**src/rtl/pool_window_ctrl.sv**
```systemverilog
// 2x2/stride-2 max-pool window sequencer: buffers one input row and replays each window as 4 beats.
// Optional sticky protocol-error flag is built only when POOL_CTRL_ERR_EN is defined.
`ifndef WD
`define WD 8
`endif

module pool_window_ctrl #(
   parameter int CH    = 6,
   parameter int IMG_W = 28,
   parameter int IMG_H = 28
) (
   input  logic                 clk,
   input  logic                 rst_n,
   input  logic                 start,
   input  logic                 in_valid,
   output logic                 in_ready,
   input  logic [`WD*CH-1:0]    in_data,
   output logic                 pool_en,
   output logic                 pool_first,
   output logic                 pool_last,
   output logic [`WD*CH-1:0]    pool_data,
   input  logic                 pool_q_en,
   output logic                 busy,
   output logic                 frame_done,
   output logic                 err
);

   localparam int DW    = `WD*CH;
   localparam int CW    = (IMG_W > 1) ? $clog2(IMG_W) : 1;
   localparam int RW    = (IMG_H > 1) ? $clog2(IMG_H) : 1;
   localparam int TOTAL = (IMG_W/2)*(IMG_H/2);
   localparam int NW    = $clog2(TOTAL+1);

   typedef enum logic [1:0] {IDLE, RUN, EMIT, DRAIN} state_t;
   state_t state, state_nx;

   logic [CW-1:0] col, wcol;
   logic [RW-1:0] row;
   logic [NW-1:0] res_cnt;
   logic [1:0]    beat;
   logic          last_win;
   logic [DW-1:0] hold, cur;
   logic [DW-1:0] rowbuf [IMG_W];

   logic col_end, row_end, res_full, acc;
   assign col_end  = (col == CW'(IMG_W-1));
   assign row_end  = (row == RW'(IMG_H-1));
   assign res_full = (res_cnt == NW'(TOTAL));
   assign acc      = (state == RUN) && in_valid;

   always_comb begin
      state_nx   = state;
      in_ready   = 1'b0;
      pool_en    = 1'b0;
      pool_first = 1'b0;
      pool_last  = 1'b0;
      pool_data  = '0;
      frame_done = 1'b0;
      busy       = (state != IDLE);
      case (state)
         IDLE:  if (start) state_nx = RUN;
         RUN: begin
            in_ready = 1'b1;
            if (in_valid && row[0] && col[0]) state_nx = EMIT;
         end
         EMIT: begin
            pool_en    = 1'b1;
            pool_first = (beat == 2'd0);
            pool_last  = (beat == 2'd3);
            case (beat)
               2'd0:    pool_data = rowbuf[wcol - CW'(1)];
               2'd1:    pool_data = rowbuf[wcol];
               2'd2:    pool_data = hold;
               default: pool_data = cur;
            endcase
            if (beat == 2'd3) state_nx = last_win ? DRAIN : RUN;
         end
         DRAIN: begin
            // res_cnt is registered, so the pulse lands the cycle after the last q_en
            if (res_full) begin
               frame_done = 1'b1;
               state_nx   = IDLE;
            end
         end
         default: state_nx = IDLE;
      endcase
   end

   always_ff @(posedge clk or negedge rst_n) begin
      if (!rst_n) begin
         state    <= IDLE;
         col      <= '0;
         row      <= '0;
         wcol     <= '0;
         res_cnt  <= '0;
         beat     <= '0;
         last_win <= 1'b0;
         hold     <= '0;
         cur      <= '0;
      end else begin
         state <= state_nx;
         case (state)
            IDLE: if (start) begin
               col <= '0;
               row <= '0;
            end
            RUN: if (in_valid) begin
               if (row[0] && !col[0]) hold <= in_data;
               if (row[0] && col[0]) begin
                  cur      <= in_data;
                  wcol     <= col;
                  last_win <= row_end && col_end;
                  beat     <= '0;
               end
               if (col_end) begin
                  col <= '0;
                  row <= row_end ? '0 : row + RW'(1);
               end else begin
                  col <= col + CW'(1);
               end
            end
            EMIT:    beat <= beat + 2'd1;
            default: ;
         endcase
         // counted in any busy state so a q_en landing on DRAIN entry is kept
         if (state == IDLE && start) res_cnt <= '0;
         else if (pool_q_en && busy && !res_full) res_cnt <= res_cnt + NW'(1);
      end
   end

   // Even rows only; contents are always rewritten before the odd row reads them.
   always_ff @(posedge clk) begin
      if (acc && !row[0]) rowbuf[col] <= in_data;
   end

`ifdef POOL_CTRL_ERR_EN
   always_ff @(posedge clk or negedge rst_n) begin
      if (!rst_n) err <= 1'b0;
      else if ((pool_q_en && (!busy || res_full)) || (start && busy)) err <= 1'b1;
   end
`else
   assign err = 1'b0;
`endif

endmodule

```
**config.mk**
```make
export PLATFORM = asap7
export DESIGN_NAME = pool_window_ctrl
export DESIGN_NICKNAME = d
export VERILOG_FILES = /design/src/rtl/pool_window_ctrl.sv
export SDC_FILE = /design/constraint.sdc
export NUM_CORES = 2
export LEC_CHECK = 0
export ABC_AREA = 1
export ABC_CLOCK_PERIOD_IN_PS = 840
export BUFFER_PORTS_ARGS = -buffer_cell BUFx4_ASAP7_75t_R
export CAP_MARGIN = 30
export CELL_PAD_IN_SITES_DETAIL_PLACEMENT = 0
export CELL_PAD_IN_SITES_GLOBAL_PLACEMENT = 2
export CORE_UTILIZATION = 35
export CORNER = TC
export DETAILED_ROUTE_END_ITERATION = 10
export GPL_ROUTABILITY_DRIVEN = 0
export GPL_TIMING_DRIVEN = 0
export PLACE_DENSITY = 0.74
export REMOVE_ABC_BUFFERS = 1
export SLEW_MARGIN = 20
export SYNTH_ARGS = -nofsm -noshare
export SYNTH_HDL_FRONTEND = slang
export SYNTH_SLANG_ARGS = --single-unit
```
**constraint.sdc**
```tcl
# times in ps, capacitances in fF
create_clock -name clk -period 840 [get_ports clk]
set_input_delay 168 -clock clk [delete_from_list [all_inputs] [get_ports clk]]
set_output_delay 168 -clock clk [all_outputs]
set_load 5 [all_outputs]
```
==> metrics.txt <==
status=finished clean; Final Slew Violations=0; Netlist cell types=39; # clock sinks=1468; adder-cell share of the synthesized area=0%; critical path required time=672 ps; Setup crit end=pool_data[27]; Max Fanout on Critical Path=24; dpl ws=-116 ps; row cnt=226; Port Buf Inserts=106; min Tclk post-route=825 ps; largest family of logic cells by synthesized area=compound AO/OA/AOI/OAI gates; cells after synthesis=10900; fin area=1490 um^2; Max-Cap Viols=0; CTS tree=built; first-pass GRT wire length=57600 um; DPL Wire Length=30700 um; Total Routed Length=41400 um; worst r2r src=state[0]$_DFFE_PN0P_; die area=4000 um^2; FF-to-FF setup slack=189 ps; DRC=0; I/O pin count=108; final hold viol count=0; DR vias=101000; Tcrit/Tclk final=98.2%; pwr/cell area=8810 nW/um^2; WS Path Type=register to output pin; vias in the first global route=87100; Die Y=63.3 um; H-tree depth=3; DP Area=1430 um^2; antenna cells=0; Overall Power=13100 uW; grt total ovfl=0; pin count of the biggest net entering global routing=65; Post-CTS Hold Fix Bufs=0; wire length per cell=3.48 um; Slew HR=22.9%; share of layout cells above drive strength 1=13.4%; placed cell count=11700; drt pass-1 iters=4; peak supply drop=3750 uV; Iter 0 DRT Violations=1664; GRT Util Overall=11.9%; simple-gate area share of the yosys netlist=23.8%; CP startpoint kind=register; insertion delay to the later sink of the worst-skew pair=111 ps; min-delay worst type=input port to asynchronous set/reset pin; Worst-Margin Slew=247 ps; Critical R2R Capture=rowbuf[4][40]$_DFFE_PP_; total negative slack=0 ps; Synth Cell Area=1310 um^2; Yosys warnings=1; clk slew on worst S/H paths=15 ps; most frequent cells in the layout=NOR2x1, DFFHQNx1, AO21x1; Layout area overhead=13.3%; # setup viols final=0; post-synthesis sequential area ratio=33.4%; DR vias/cell=8.51; xor/xnor share of the synthesized area=0.0488%; final setup margin=15.2 ps; synthesized area per cell=0.121 um^2; initial core utilization=35.2%; Layout Cells excl Fill=11900; post-route ant nets=0; crit path capture type=output pin; clk root buf=BUFx16f; final clock skew=15.9 ps; Max Buffers Root-to-Sink=3; final net count=11200; CTS Buf Count=87; commonest non-fill, non-tap cell in the layout=NOR2x1; core area=3740 um^2; Worst Setup SP=wcol[1]$_DFFE_PN0P_; compound-cell area share of the yosys netlist=33.1%; r2r worst-path depth=16; WP data arrival=657 ps; die span in x=63.3 um; fmax=1210 MHz; Pleak=1.53 uW; FF+latch count, synth=1468
## synthesized netlist by cell type
cell type	n	share of area, %
OAI21x1	871	7.7
AO22x1	72	0.72
OR2x2	1	0.0067
AO21x1	1215	8.1
AOI22x1	584	6.5
AND2x2	15	0.10
AOI221x1	1	0.016
BUFx6f	34	0.38
AND3x1	80	0.53
BUFx4f	4	0.036
NOR3x1	140	1.7
AOI211x1	1	0.013
OR4x1	2	0.016
AO32x1	1	0.0089
NAND2x2	7	0.078
INVx3	2	0.011
OA21x2	273	2.1
DFFHQNx1	1344	30
XOR2x2	4	0.049
BUFx4	15	0.12
BUFx3	156	1.0
NOR2x2	1	0.011
AND4x1	2	0.016
TIELOx1	1	0.0033
NOR2x1	2560	17
INVx1	1151	3.8
AND3x4	1	0.016
BUFx2	723	4.0
AO221x1	1	0.011
OR3x1	3	0.020
BUFx5	24	0.21
AOI21x1	889	7.9
AND2x4	2	0.022
NAND3x1	95	1.2
NAND3x2	1	0.022
TIEHIx1	1	0.0033
NAND2x1	461	3.1
DFFASRHQNx1	124	3.6
INVx2	3	0.013
## final cells by class
cell class,instances,area (um^2)
clock buffer,147,47.8
clock inverter,16,1.39
fill,17300,2250
inverter,1156,51.4
multi-input combinational,7283,749
sequential,1468,439
tap,680,19.8
tie,125,5.47
timing repair buffer,998,174
timing repair inverter,2,0.233
## report_power, final
part	switching [uW]	leakage [uW]	internal [uW]
Clock	799	0.0775	1260
Sequential	295	0.313	2710
Combinational	4850	1.14	3200
Total	5940	1.53	7170
## through the flow
stage / hold slack, ps / utilization (%)
2_1_floorplan: 55.6 / -
4_1_cts: 29.2 / 39.7
3_5_place_dp: 58.4 / 38.3
6_report: 55.0 / 39.8
3_3_place_gp: 58.7 / 34.1
5_1_grt: 44.0 / 39.8
## worst max-delay path: stages (launching register included)
cell and delay (ps):
DFFASRHQNx1 71, BUFx6f 29, BUFx12f 23, BUFx12f 35
BUFx12f 23, INVx13 16, NOR2x2 19, BUFx3 25
BUFx16f 24, BUFx16f 30, BUFx16f 31, BUFx12f 24
AOI22x1 22, AOI21x1 18, NOR2x2 12, AOI21x1 16
NAND2x1 22, AOI21x1 18, BUFx6f 27
## metal layers
metal	vias up	wire length, um	track usage [%]
M5	6	642	1.33
M2	58500	16900	30.1
M4	404	4100	2.31
M3	6300	19700	24.1
M7	-	5	0
M1	35800	-	-
M6	2	3	0
## cells by family (layout without fill, tap and decap cells)
family                 Yosys count  after routing
AND/OR/NAND/NOR               3371           3371
buffers and inverters         2112           2319
AO/OA/AOI/OAI                 3908           3908
other                            2            125
XOR/XNOR                         4              4
flip-flops                    1468           1468
## flip-flops by register name, indices dropped and copies added (netlist names)
| name | count |
|---|---|
| rowbuf | 1344 |
| cur | 48 |
| hold | 48 |
| res_cnt | 8 |
| col | 5 |
| row | 5 |
| wcol | 5 |
| beat | 2 |
| state | 2 |
| last_win | 1 |
## how the worst min path moves through the flow
stage | start | endpoint | slack [ps] | depth (start not counted)
final | rst_n | cur[1]$_DFFE_PN0P_ | 55 | 1
after global routing | rst_n | cur[1]$_DFFE_PN0P_ | 44 | 1
after CTS | rst_n | cur[1]$_DFFE_PN0P_ | 29 | 1
after detailed placement | last_win$_DFFE_PN0P_ | last_win$_DFFE_PN0P_ | 58 | 1
after global placement | last_win$_DFFE_PN0P_ | last_win$_DFFE_PN0P_ | 59 | 1
after floorplan | last_win$_DFFE_PN0P_ | last_win$_DFFE_PN0P_ | 56 | 1
## repair_timing
action / CTS / global route
resized for setup: 73 / 13
endpoints found under the setup margin: 48 / 43
endpoints found under the hold margin: 0 / 0
pin swaps: 19 / 19
cloned: 3 / 7
setup buffers: 33 / 17
Power figures use the tool's default switching activity.
